<file path="config.mk">
export PLATFORM = asap7
export DESIGN_NAME = online_div_scheduler
export DESIGN_NICKNAME = d
export VERILOG_FILES = /design/src/rtl/online_div_scheduler.sv
export SDC_FILE = /design/constraint.sdc
export NUM_CORES = 1
export LEC_CHECK = 0
export BUFFER_PORTS_ARGS = -buffer_cell BUFx2_ASAP7_75t_R
export CORE_UTILIZATION = 35
export CORNER = WC
export CTS_BUF_LIST = BUFx2_ASAP7_75t_R BUFx4_ASAP7_75t_R BUFx8_ASAP7_75t_R
export CTS_CLUSTER_SIZE = 8
export DETAILED_ROUTE_END_ITERATION = 6
export SLEW_MARGIN = 10
export SYNTH_ARGS = -nofsm -noshare
export SYNTH_HDL_FRONTEND = slang
export SYNTH_SLANG_ARGS = --single-unit
</file>
<file path="constraint.sdc">
# times in ps, capacitances in fF
create_clock -name clk -period 540 [get_ports clk]
set_clock_uncertainty 15 [all_clocks]
set_input_delay 0 -clock clk [delete_from_list [all_inputs] [get_ports clk]]
set_output_delay 0 -clock clk [all_outputs]
set_load 3 [all_outputs]
</file>
<file path="src/rtl/online_div_scheduler.sv">
// Round-robin arbiter that time-shares one digit-serial online divider between requesters:
// clear the divider, stream operand digits, flush with zero digits, and tag the result digits.
//
// state   | meaning
// --------+--------------------------------------------------------------
// S_IDLE  | no job; arbitrate over req from rr_ptr
// S_CLEAR | grant visible, one-cycle divider clear, digit counter zeroed
// S_FEED  | stream UNROLLING operand digits from the granted requester
// S_DRAIN | ONLINE_DELAY zero digits to flush the divider pipeline
// S_DONE  | release grant, advance rr_ptr, re-arbitrate or go idle
module online_div_scheduler #(
    parameter int NUM_REQ      = 4,
    parameter int ID_W         = 2,
    parameter int UNROLLING    = 64,
    parameter int ONLINE_DELAY = 2,
    parameter int CNT_WIDTH    = 11
) (
    input  logic                 clk,
    input  logic                 asyn_reset,
    input  logic [NUM_REQ-1:0]   req,
    input  logic [2*NUM_REQ-1:0] x_digit_in,
    input  logic [2*NUM_REQ-1:0] y_digit_in,
    output logic [NUM_REQ-1:0]   grant,
    output logic                 dig_rd,
    output logic [1:0]           div_x,
    output logic [1:0]           div_y,
    output logic                 div_enable,
    output logic                 div_clear,
    input  logic [1:0]           div_z,
    output logic [1:0]           z_out,
    output logic                 z_valid,
    output logic                 z_last,
    output logic [ID_W-1:0]      z_id,
    output logic                 busy
);

    typedef enum logic [2:0] {
        S_IDLE,
        S_CLEAR,
        S_FEED,
        S_DRAIN,
        S_DONE
    } state_t;

    localparam logic [CNT_WIDTH-1:0] FEED_LAST = CNT_WIDTH'(UNROLLING - 1);
    localparam logic [CNT_WIDTH-1:0] JOB_LAST  = CNT_WIDTH'(UNROLLING + ONLINE_DELAY - 1);
    localparam logic [CNT_WIDTH-1:0] Z_FIRST   = CNT_WIDTH'(ONLINE_DELAY);

    state_t               state;
    logic [ID_W-1:0]      gnt_idx;
    logic [ID_W-1:0]      rr_ptr;
    logic [ID_W-1:0]      rr_ptr_nxt;
    logic [CNT_WIDTH-1:0] dig_cnt;
    logic [NUM_REQ-1:0]   gnt_onehot;
    logic [1:0]           sel_x;
    logic [1:0]           sel_y;
    logic                 granted;

    // First set request at or above the pointer, otherwise the lowest set request (wrap).
    function automatic logic [ID_W-1:0] rr_pick(input logic [NUM_REQ-1:0] r,
                                                input logic [ID_W-1:0]    p);
        logic [ID_W-1:0] w;
        logic            found;
        w     = '0;
        found = 1'b0;
        for (int i = 0; i < NUM_REQ; i++) begin
            if (!found && r[i] && (ID_W'(i) >= p)) begin
                w     = ID_W'(i);
                found = 1'b1;
            end
        end
        for (int i = 0; i < NUM_REQ; i++) begin
            if (!found && r[i]) begin
                w     = ID_W'(i);
                found = 1'b1;
            end
        end
        return w;
    endfunction

    assign rr_ptr_nxt = (gnt_idx == ID_W'(NUM_REQ - 1)) ? '0 : gnt_idx + 1'b1;

    always_comb begin
        gnt_onehot = '0;
        sel_x      = 2'b00;
        sel_y      = 2'b00;
        for (int i = 0; i < NUM_REQ; i++) begin
            if (ID_W'(i) == gnt_idx) begin
                gnt_onehot[i] = 1'b1;
                sel_x         = x_digit_in[2*i +: 2];
                sel_y         = y_digit_in[2*i +: 2];
            end
        end
    end

    assign granted    = (state == S_CLEAR) || (state == S_FEED) || (state == S_DRAIN);
    assign grant      = granted ? gnt_onehot : '0;
    assign dig_rd     = (state == S_FEED);
    assign div_enable = (state == S_FEED) || (state == S_DRAIN);
    assign div_clear  = (state == S_CLEAR);
    assign busy       = (state != S_IDLE);
    assign div_x      = dig_rd ? sel_x : 2'b00;
    assign div_y      = dig_rd ? sel_y : 2'b00;

    always_ff @(posedge clk) begin
        if (asyn_reset) begin
            state   <= S_IDLE;
            gnt_idx <= '0;
            rr_ptr  <= '0;
            dig_cnt <= '0;
            z_out   <= 2'b00;
            z_valid <= 1'b0;
            z_last  <= 1'b0;
            z_id    <= '0;
        end else begin
            case (state)
                S_IDLE: begin
                    if (|req) begin
                        gnt_idx <= rr_pick(req, rr_ptr);
                        state   <= S_CLEAR;
                    end
                end
                S_CLEAR: begin
                    dig_cnt <= '0;
                    state   <= S_FEED;
                end
                S_FEED: begin
                    dig_cnt <= dig_cnt + 1'b1;
                    if (dig_cnt == FEED_LAST) begin
                        state <= (ONLINE_DELAY == 0) ? S_DONE : S_DRAIN;
                    end
                end
                S_DRAIN: begin
                    dig_cnt <= dig_cnt + 1'b1;
                    if (dig_cnt == JOB_LAST) begin
                        state <= S_DONE;
                    end
                end
                S_DONE: begin
                    rr_ptr <= rr_ptr_nxt;
                    if (|req) begin
                        gnt_idx <= rr_pick(req, rr_ptr_nxt);
                        state   <= S_CLEAR;
                    end else begin
                        state <= S_IDLE;
                    end
                end
                default: state <= S_IDLE;
            endcase

            // The first ONLINE_DELAY enabled cycles only fill the divider pipeline.
            if (div_enable && (dig_cnt >= Z_FIRST)) begin
                z_out   <= div_z;
                z_valid <= 1'b1;
                z_id    <= gnt_idx;
                z_last  <= (dig_cnt == JOB_LAST);
            end else begin
                z_valid <= 1'b0;
                z_last  <= 1'b0;
            end
        end
    end

endmodule

</file>
==> results.md, run 1 <==
- GRT Residual Overflow: 0
- Worst IR Drop VDD: 1.41 mV
- Port-buffer cells: 41
- Multi-input logic area: 13.8 µm²
- Synth warn: 1
- H-tree depth: 1
- Max_slew headroom: 46.2%
- Reg area: 7.00 µm²
- Hold Path Class: input pin to register
- # Max-Cap Violations: 0
- Area delta synth->final: 16.9%
- R2R Path End: gnt_idx[1]
- Unique masters post-synth: 29
- Cell Int Power: 0.0816 mW
- Fmax: 2080 MHz
- Power consumption: 0.125 mW
- IO Pins: 42
- Crit path DAT: 465 ps
- Max-slew violation count: 0
- FP Rows: 30
- Comb power frac: 43.2%
- Commonest non-fill, non-tap cells in the layout: 56 x BUFx2, 29 x INVx1, 24 x DFFHQNx1
- Peak fanout along the critical path: 9
- CTS max path bufs: 2
- P_leak: 344 nW
- Fill cell count: 383
- CTS tree: built
- Hold_ws: 9.59 ps
- Crit path kind: register to output port
- Hold Crit Depth: 5
- Overall Global Routing Usage: 5.35%
- Vias in the first global route: 1,781
- Pin count of the biggest net entering global routing: 19
- Final setup viols: 0
- Final count of hold timing violations: 0
- Clock share of power: 17.4%
- Flop2flop setup slack: 91 ps
- Yosys reg bits: 24
- Synth Cell Area: 24.0 µm²
- RD Place Congestion: 0.530
- Post-CTS sizing: 0
- Status: complete, no violations
- DRC violations left: 0
- Area contributors post-synth: DFFHQNx1 29%, AO21x1 7.7%, OA211x2 6.8%
- Critical Path Start Type: register
- Die area: 106 µm²
- Root buf cell: BUFx2
- Min cycle time layout: 480 ps
- Post-route ant nets: 0
- Drt pass-1 iters: 3
- Die span in x: 10.3 µm
- Hold_buf cts: 8
- Mapped Nets: 239
- Sw Pwr: 0.0433 mW
- Kind of end point of the critical path: output port
- Core area: 66.5 µm²
- Post-Syn Area per Cell: 0.112 µm²
- Share of layout cells above drive strength 1: 42.2%
- Clk slew on worst S/H paths: 66 ps
- Worst path required time: 525 ps
- Post-CTS setup buffer count: 0
- Largest area contributor in the netlist: DFFHQNx1
- Starting DRT DRC Count: 41
- Starting Density: 36.1%
- Commonest non-fill, non-tap cell in the layout: BUFx2
- Net Sw Frac: 34.6%
- PwrDens: 4460 mW/mm²
- Drt total wl: 468 µm
- Vias per cell: 6.04
- M3 wire length: 212 µm
- Setup TNS: 0 ps
- Tightest Pin Transition: 172 ps
- M4 WL: 29 µm
- Sequential fraction of the synthesis area: 29.2%
- Die height: 10.3 µm
- Sink Count: 24
- Worst R2R Start: state[2]
- Hold path endpoint: dig_cnt[3]
- Hold path start: asyn_reset
- Reg power frac: 39.4%
- DR vias: 1,867
- Post-DP HPWL: 346 µm
- CTS Buf Count: 3
- Clock Latency Late Sink: 74 ps
- Drt wl/cell: 1.51 µm
- Routed M2 length: 211 µm
- Antenna Cells: 0
- Nets: 274
- Yosys top cell area share: 29.2%
- Period Utilization, post-route: 88.8%
- Reg2Reg Depth: 6
- Syn Inst Count: 215
- RSZ-0062 raised after global routing: no
- First-pass GRT wire length: 777 µm
[logic make-up after synthesis]
logic type	share of synthesized area (%)
xor+xnor	0.668
simple gates	29.5
flops	29.2
buf+inv	13.4
compound gates	27.3
[power by group through the flow]
stage          Combinational (mW)  Clock, mW  Sequential (mW)
5_1_grt                    0.0574     0.0229           0.0497
2_1_floorplan              0.0473          0           0.0494
6_report                   0.0541     0.0218           0.0494
3_3_place_gp               0.0532          0           0.0512
3_5_place_dp               0.0533          0           0.0511
4_1_cts                    0.0546     0.0222           0.0494
[synthesized netlist by cell type]
library cell / n
AO211x2: 1
AO32x1: 3
INVx1: 29
AO21x1: 21
AND5x1: 2
OR4x2: 1
OA21x2: 7
BUFx6f: 2
AND3x1: 15
DFFHQNx1: 24
AND4x1: 3
AOI211x1: 3
AND2x2: 16
OAI21x1: 2
OAI22x1: 1
OR3x1: 12
BUFx8: 1
NAND2x1: 13
AO33x2: 1
OR4x1: 2
OR2x2: 6
NOR2x1: 9
BUFx2: 19
AO221x1: 2
XNOR2x2: 1
AO21x2: 1
OA211x2: 14
AOI21x1: 3
BUFx3: 1
[through the flow]
| step | cell area (µm²) | instances | util, % | setup slack (ps) |
|---|---|---|---|---|
| 2_1_floorplan | 24.0 | 215 | - | 142 |
| 3_3_place_gp | 26.9 | 295 | 40.5 | 113 |
| 3_5_place_dp | 26.9 | 295 | 40.5 | 107 |
| 4_1_cts | 27.9 | 307 | 42.0 | 58.9 |
| 5_1_grt | 28.1 | 309 | 42.2 | 43.5 |
| 6_report | 28.1 | 309 | 42.2 | 60.4 |
[layout make-up]
class	count	share of cell area, %
sequential	24	24.9
inverter	29	4.52
tap	60	6.23
clock buffer	4	1.40
multi-input combinational	139	49.1
timing repair buffer	53	13.8
[per-layer routing]
layer / vias up / share of wire (%) / track usage, %
M6: 0 / 0 / 0
M5: 0 / 3.0 / 1.32
M7: - / 0 / 0
M1: 796 / - / -
M3: 84 / 45 / 10.0
M2: 971 / 45 / 13.1
M4: 16 / 6.2 / 1.57
[state kept, by name, indices dropped and copies added, names as in the netlist]
signal / count
dig_cnt: 11
z_valid: 1
z_last: 1
z_out: 2
rr_ptr: 2
gnt_idx: 2
z_id: 2
state: 3
[worst max-delay path, stage by stage (launching register included)]
cell and delay (ps):
DFFHQNx1 133, BUFx2 63, AND2x2 37, AO21x1 32
OR2x2 34, OA211x2 52, BUFx2 38
[worst max-delay path by stage]
stage / start / to / slack (ps) / cells past startpoint
finish: gnt_idx[1] / div_y[0] / 60 / 6
global route: gnt_idx[1] / div_x[0] / 44 / 6
CTS: gnt_idx[1] / div_y[0] / 59 / 6
detailed placement: state[2] / dig_cnt[4] / 107 / 5
global placement: state[2] / dig_cnt[4] / 113 / 5
floorplan: dig_cnt[4] / state[1] / 142 / 6
(Power assumes the default switching activity.)
==> inputs of run 2 (changes only) <==
--- a/config.mk
+++ b/config.mk
@@ -6,6 +6,7 @@
 export NUM_CORES = 1
 export LEC_CHECK = 0
 export BUFFER_PORTS_ARGS = -buffer_cell BUFx2_ASAP7_75t_R
+export CORE_ASPECT_RATIO = 0.75
 export CORE_UTILIZATION = 35
 export CORNER = WC
 export CTS_BUF_LIST = BUFx2_ASAP7_75t_R BUFx4_ASAP7_75t_R BUFx8_ASAP7_75t_R
==> run 2 against run 1 <==
Effect of this change: non-clock buffer count increased by 3; sequential share of layout area increased by 0.10 points; hold slack improved by 0.99 ps; core utilization decreased by 0.32 points; clock power decreased by 15%; fmax decreased by 0.58%; register-to-register slack improved by 18 ps; sequential cell count unchanged; critical path depth decreased by 1; combinational power increased by 2%; critical endpoint is now div_y[1]; largest power group unchanged.
==> results.md, run 2 (synthesis results as in run 1) <==
- Status: complete, no violations
- Pin count of the biggest net entering global routing: 18 (-1)
- M4 WL: 36 µm (+24%)
- Post-CTS sizing: 0 (unchanged)
- Vias per cell: 6.32 (+4.5%)
- Max_slew headroom: 59.2% (+13 points)
- Die area: 106 µm² (+0.33%)
- Crit path kind: register to output port
- Tightest Pin Transition: 131 ps (-41.6 ps)
- H-tree depth: 1 (unchanged)
- Power consumption: 0.123 mW (-2.1%)
- Clk slew on worst S/H paths: 70 ps (+4 ps)
- Crit path DAT: 467 ps (+3 ps)
- Commonest non-fill, non-tap cells in the layout: 59 x BUFx2, 29 x INVx1, 24 x DFFHQNx1
- Root buf cell: BUFx2
- Critical Path Start: gnt_idx[1]
- Hold path start: asyn_reset
- Peak fanout along the critical path: 11 (+2)
- Min cycle time layout: 482 ps (+2.80 ps)
- FP Rows: 26 (-13%)
- Hold_ws: 10.6 ps (+0.990 ps)
- Overall Global Routing Usage: 5.37% (+0.020 points)
- Critical Path Start Type: register
- P_leak: 348 nW (+1.2%)
- Worst path required time: 525 ps (about the same)
- Drt total wl: 478 µm (+2.1%)
- Dpl ws: 119 ps (+11.8 ps)
- Antenna Cells: 0 (unchanged)
- First-pass GRT wire length: 757 µm (-2.6%)
- DRC violations left: 0 (unchanged)
- Share of layout cells above drive strength 1: 42.9% (+0.69 points)
- Drt pass-1 iters: 4 (+1)
- CTS tree: built
- GRT Residual Overflow: 0 (unchanged)
- Hold Path Class: input pin to register
- Nets: 277 (+1.1%)
- Fmax: 2070 MHz (-0.58%)
- Period Utilization, post-route: 89.3% (+0.52 points)
- Starting Density: 36.0% (-0.13 points)
- Final count of hold timing violations: 0 (unchanged)
- Kind of end point of the critical path: output port
- Post-DP HPWL: 356 µm (+2.7%)
- Starting DRT DRC Count: 50 (+22%)
- CTS Buf Count: 3 (unchanged)
- Commonest non-fill, non-tap cell in the layout: BUFx2
- Post-route ant nets: 0 (unchanged)
- Most flop-heavy register: dig_cnt
- CTS max path bufs: 2 (unchanged)
- Sink Count: 24 (unchanged)
- Number of flip-flops in the largest register: 11 (unchanged)
- Routed M2 length: 215 µm (+1.9%)
- Util after Layout: 41.9% (-0.32 points)
- Top flop regs: dig_cnt x11, state x3
- Port-buffer cells: 41 (unchanged)
- Final Worst Setup Slack: 57.6 ps (-2.80 ps)
- Final setup viols: 0 (unchanged)
- Drt wl/cell: 1.57 µm (+3.8%)
- Die height: 9.17 µm (-11%)
- PwrDens: 4380 mW/mm² (-1.7%)
- Worst IR Drop VDD: 1.19 mV (-16%)
- Core area: 66.7 µm² (+0.35%)
- M3 wire length: 199 µm (-6.1%)
- DR vias: 1,920 (+2.8%)
- Max-slew violation count: 0 (unchanged)
- Fill cell count: 334 (-13%)
- IO Pins: 42 (unchanged)
- Die span in x: 11.6 µm (+12%)
- # Max-Cap Violations: 0 (unchanged)
- Area delta synth->final: 16.5%
- RD Place Congestion: 0.521 (-1.8%)
- RSZ-0062 raised after global routing: no
- Vias in the first global route: 1,661 (-6.7%)
- Setup TNS: 0 ps (unchanged)
- Clock Latency Late Sink: 77 ps (+3 ps)
- Worst R2R Start: gnt_idx[1]
## run 2: changes by cell type in the layout (fill, tap and decap cells not counted), sizes merged
cell,change
BUF,+2
INV,+1
## run 2: layout make-up
type                       instances  area [µm²]  share of cell area, %
clock buffer                       3       0.219                  0.782
sequential                        24        7.00                   25.0
timing repair buffer              56        4.08                   14.6
clock inverter                     1      0.0729                  0.261
tap                               52        1.52                   5.43
multi-input combinational        139        13.8                   49.3
inverter                          29        1.27                   4.54
## run 2: repair_timing
item | CTS | global route
endpoints found under the hold margin | 8 | 0
setup buffers | 0 | 0
hold buffers | 10 | 0
## run 2: metal layers
metal	global-route usage, %	up-vias
M7	0	-
M6	0	0
M5	1.79	2
M4	2.07	37
M3	8.59	90
M2	14.0	989
M1	-	802
## run 2: per-stage QoR
step / area [µm²] / instances
2_1_floorplan: 24.0 / 215
3_3_place_gp: 26.9 / 290
3_5_place_dp: 26.9 / 290
4_1_cts: 27.9 / 304
5_1_grt: 27.9 / 304
6_report: 27.9 / 304
## run 2: worst max-delay path, cell delays in order, from the launching register on
cell and delay [ps]:
DFFHQNx1 137, INVx1 78, AO21x1 51, OR2x2 34, OA211x2 52, BUFx2 38
## run 2: final timing paths
| check | cells after the start | to | slack (ps) |
|---|---|---|---|
| worst max-delay path | 5 | div_y[1] | 58 |
| worst min-delay path | 5 | dig_cnt[3] | 11 |
| worst max register to register | 6 | gnt_idx[1] | 109 |
| worst min register to register | 1 | rr_ptr[1] | 80 |
## run 2: power by group
part | leakage (nW) | switching [mW] | total (mW) | internal, mW
clock | 3.89 | 0.0133 | 0.0185 | 0.00519
sequential | 61.7 | 0.00398 | 0.0491 | 0.0451
combinational | 283 | 0.0272 | 0.0550 | 0.0275
==> inputs of run 3 (changes only) <==
==> constraint.sdc (replaced) <==
# times in ps, capacitances in fF
create_clock -name clk -period 415 [get_ports clk]
set_clock_uncertainty 15 [all_clocks]
set_input_delay 0 -clock clk [delete_from_list [all_inputs] [get_ports clk]]
set_output_delay 0 -clock clk [all_outputs]
set_load 3 [all_outputs]
==> run 3 against run 2 <==
Effect of this change: the flow now finishes with violations (negative setup slack); die area stayed put; clock power up 28%; critical path depth increased by 1; count of clock-buffer cells in the layout unchanged; final cell count rose by 6.6%; setup slack got worse by 60 ps; non-clock buffer count rose by 20; routed wire length rose by 4.4%; sequential cell count unchanged; hold slack worse by 3.3 ps; largest power group unchanged.
==> results.md, run 3 (synthesis results as in run 1) <==
- Dpl ws: 25.0 ps (-94.0 ps)
- Core area: 66.7 µm² (unchanged)
- M4 WL: 37 µm (+2.8%)
- IO Pins: 42 (unchanged)
- Die span in x: 11.6 µm (unchanged)
- Overall Global Routing Usage: 5.76% (+0.39 points)
- Top flop regs: dig_cnt x11, state x3
- Max-slew violation count: 0 (unchanged)
- Min cycle time layout: 417 ps
- Critical path buffers and inverters: 2 (unchanged)
- GR Util M4: 1.88% (-0.19 points)
- GRT Residual Overflow: 0 (unchanged)
- Max_slew headroom: 60.3% (+1.1 points)
- Layout Cells excl Fill: 324 (+6.6%)
- Worst path required time: 400 ps (-125 ps)
- Port-buffer cells: 41 (unchanged)
- Share of layout cells above drive strength 1: 47.4% (+4.6 points)
- Post-route ant nets: 0 (unchanged)
- RSZ-0062 raised after global routing: yes
- M3 wire length: 212 µm (+6.5%)
- Kind of end point of the critical path: output port
- Area after DPL: 27.9 µm² (+3.5%)
- CTS max path bufs: 2 (unchanged)
- GR peak layer: M2
- RD Place Congestion: 0.532 (+2.1%)
- Root buf cell: BUFx2
- Status: complete, but fails checks
- Slowest cell on crit path: DFFHQNx1
- Slowest cell delay on critical path: 99 ps (-38 ps)
- Antenna Cells: 0 (unchanged)
- FP Rows: 26 (unchanged)
- Drt wl/cell: 1.54 µm (-2.1%)
- PwrDens: 5670 mW/mm² (+29%)
- Final setup viols: 4 (+4)
- First-pass GRT wire length: 822 µm (+8.6%)
- Routed M2 length: 224 µm (+4.2%)
- Sink Count: 24 (unchanged)
- DRC violations left: 0 (unchanged)
- Hold_ws: 7.30 ps (-3.28 ps)
- Hold Path Class: input pin to register
- Drt total wl: 499 µm (+4.4%)
- Die height: 9.17 µm (unchanged)
- Largest delay share family, worst path: flip-flops
- Setup TNS: -6.36 ps (-6.36 ps)
- M3 usage: 9.54% (+0.95 points)
- Starting DRT DRC Count: 70 (+40%)
- Commonest non-fill, non-tap cell in the layout: BUFx2
- Number of flip-flops in the largest register: 11 (unchanged)
- H-tree depth: 1 (unchanged)
- Area delta synth->final: 24.4%
- Clock Latency Late Sink: 76 ps (about the same)
- Design area: 29.9 µm² (+6.8%)
- Worst-path cell chain: BUFx3 -> AND2x2 -> AO21x1 -> OR2x2 -> OA211x2 -> BUFx6f
- M2 usage: 14.9% (+0.96 points)
- Period Utilization, post-route: 101%
- CTS tree: built
- Starting Density: 36.0% (unchanged)
- Vias in the first global route: 1,764 (+6.2%)
- Nets: 297 (+7.2%)
- Commonest non-fill, non-tap cells in the layout: 73 x BUFx2, 28 x INVx1, 24 x DFFHQNx1
- Final Worst Setup Slack: -2.46 ps (-60.0 ps)
- Tightest Pin Transition: 127 ps (-3.64 ps)
- Die area: 106 µm² (unchanged)
- Post-DP HPWL: 378 µm (+6.3%)
- Most flop-heavy register: dig_cnt
- CTS Buf Count: 3 (unchanged)
- # Max-Cap Violations: 0 (unchanged)
- Vias per cell: 6.28 (-0.50%)
- Crit path DAT: 402 ps (-65 ps)
- Final count of hold timing violations: 0 (unchanged)
- Clk slew on worst S/H paths: 62 ps (-8 ps)
- Drt pass-1 iters: 3 (-1)
- DR vias: 2,036 (+6.0%)
- Pin count of the biggest net entering global routing: 18 (unchanged)
- Placed Instances: 303 (+4.5%)
- Worst IR Drop VDD: 1.73 mV (+46%)
- P_leak: 392 nW (+13%)
- Crit path kind: register to output port
- Failing checks: negative setup slack
- Critical Path Start Type: register
- Fmax: 2400 MHz
- Peak fanout along the critical path: 7 (-4)
-- run 3: cell count changes in the layout (fill, tap and decap cells not counted) --
cell    previous run  this run
BUFx6f             0         4
AND2x4             0         2
INVx2              0         1
BUFx2             59        73
BUFx3              0         2
AND2x2            16        14
INVx1             29        28
-- run 3: layout make-up --
cell class              instances  area (µm²)
clock buffers                   3       0.219
flip-flops and latches         24        7.00
clock inverters                 1      0.0729
inverters                      29        1.28
well taps                      52        1.52
fillers                       332        36.9
multi-input cells             139        13.9
repair buffers                 76        5.86
-- run 3: report_power, final --
group	switching (mW)	internal [mW]	leakage (nW)
Combinational	0.0403	0.0433	327
Sequential	0.00303	0.0586	61.7
Clock	0.0169	0.00674	3.89
-- run 3: worst paths after layout --
kind / start / end / slack [ps] / cells after the start
max reg2reg: state[1] / gnt_idx[1] / 17 / 6
max: gnt_idx[1] / div_x[0] / -2 / 6
min: req[2] / gnt_idx[1] / 7 / 5
min reg2reg: rr_ptr[1] / rr_ptr[1] / 82 / 1
-- run 3: worst register-to-register path, stage delays in order (launching register included) --
cell,delay (ps)
DFFHQNx1,109
BUFx3,41
AND2x2,37
AO32x1,56
OR3x1,47
OA211x2,57
AOI211x1,22
-- run 3: layer usage --
layer	up-vias	share of wire (%)
M1	842	-
M2	1050	45
M3	108	42
M4	36	7.4
M5	0	5.0
M6	0	0
M7	-	0
-- run 3: stage by stage --
stage	util (%)	power, mW
2_1_floorplan	-	0.126
3_3_place_gp	41.8	0.141
3_5_place_dp	41.8	0.141
4_1_cts	44.3	0.168
5_1_grt	44.8	0.176
6_report	44.8	0.169
-- run 3: timing repair --
action,CTS,global route
pin swaps,1,4
gates resized for setup,9,3
setup buffers,3,2
endpoints found under the setup margin,5,7
hold buffers,12,0
hold endpoints to repair,8,0
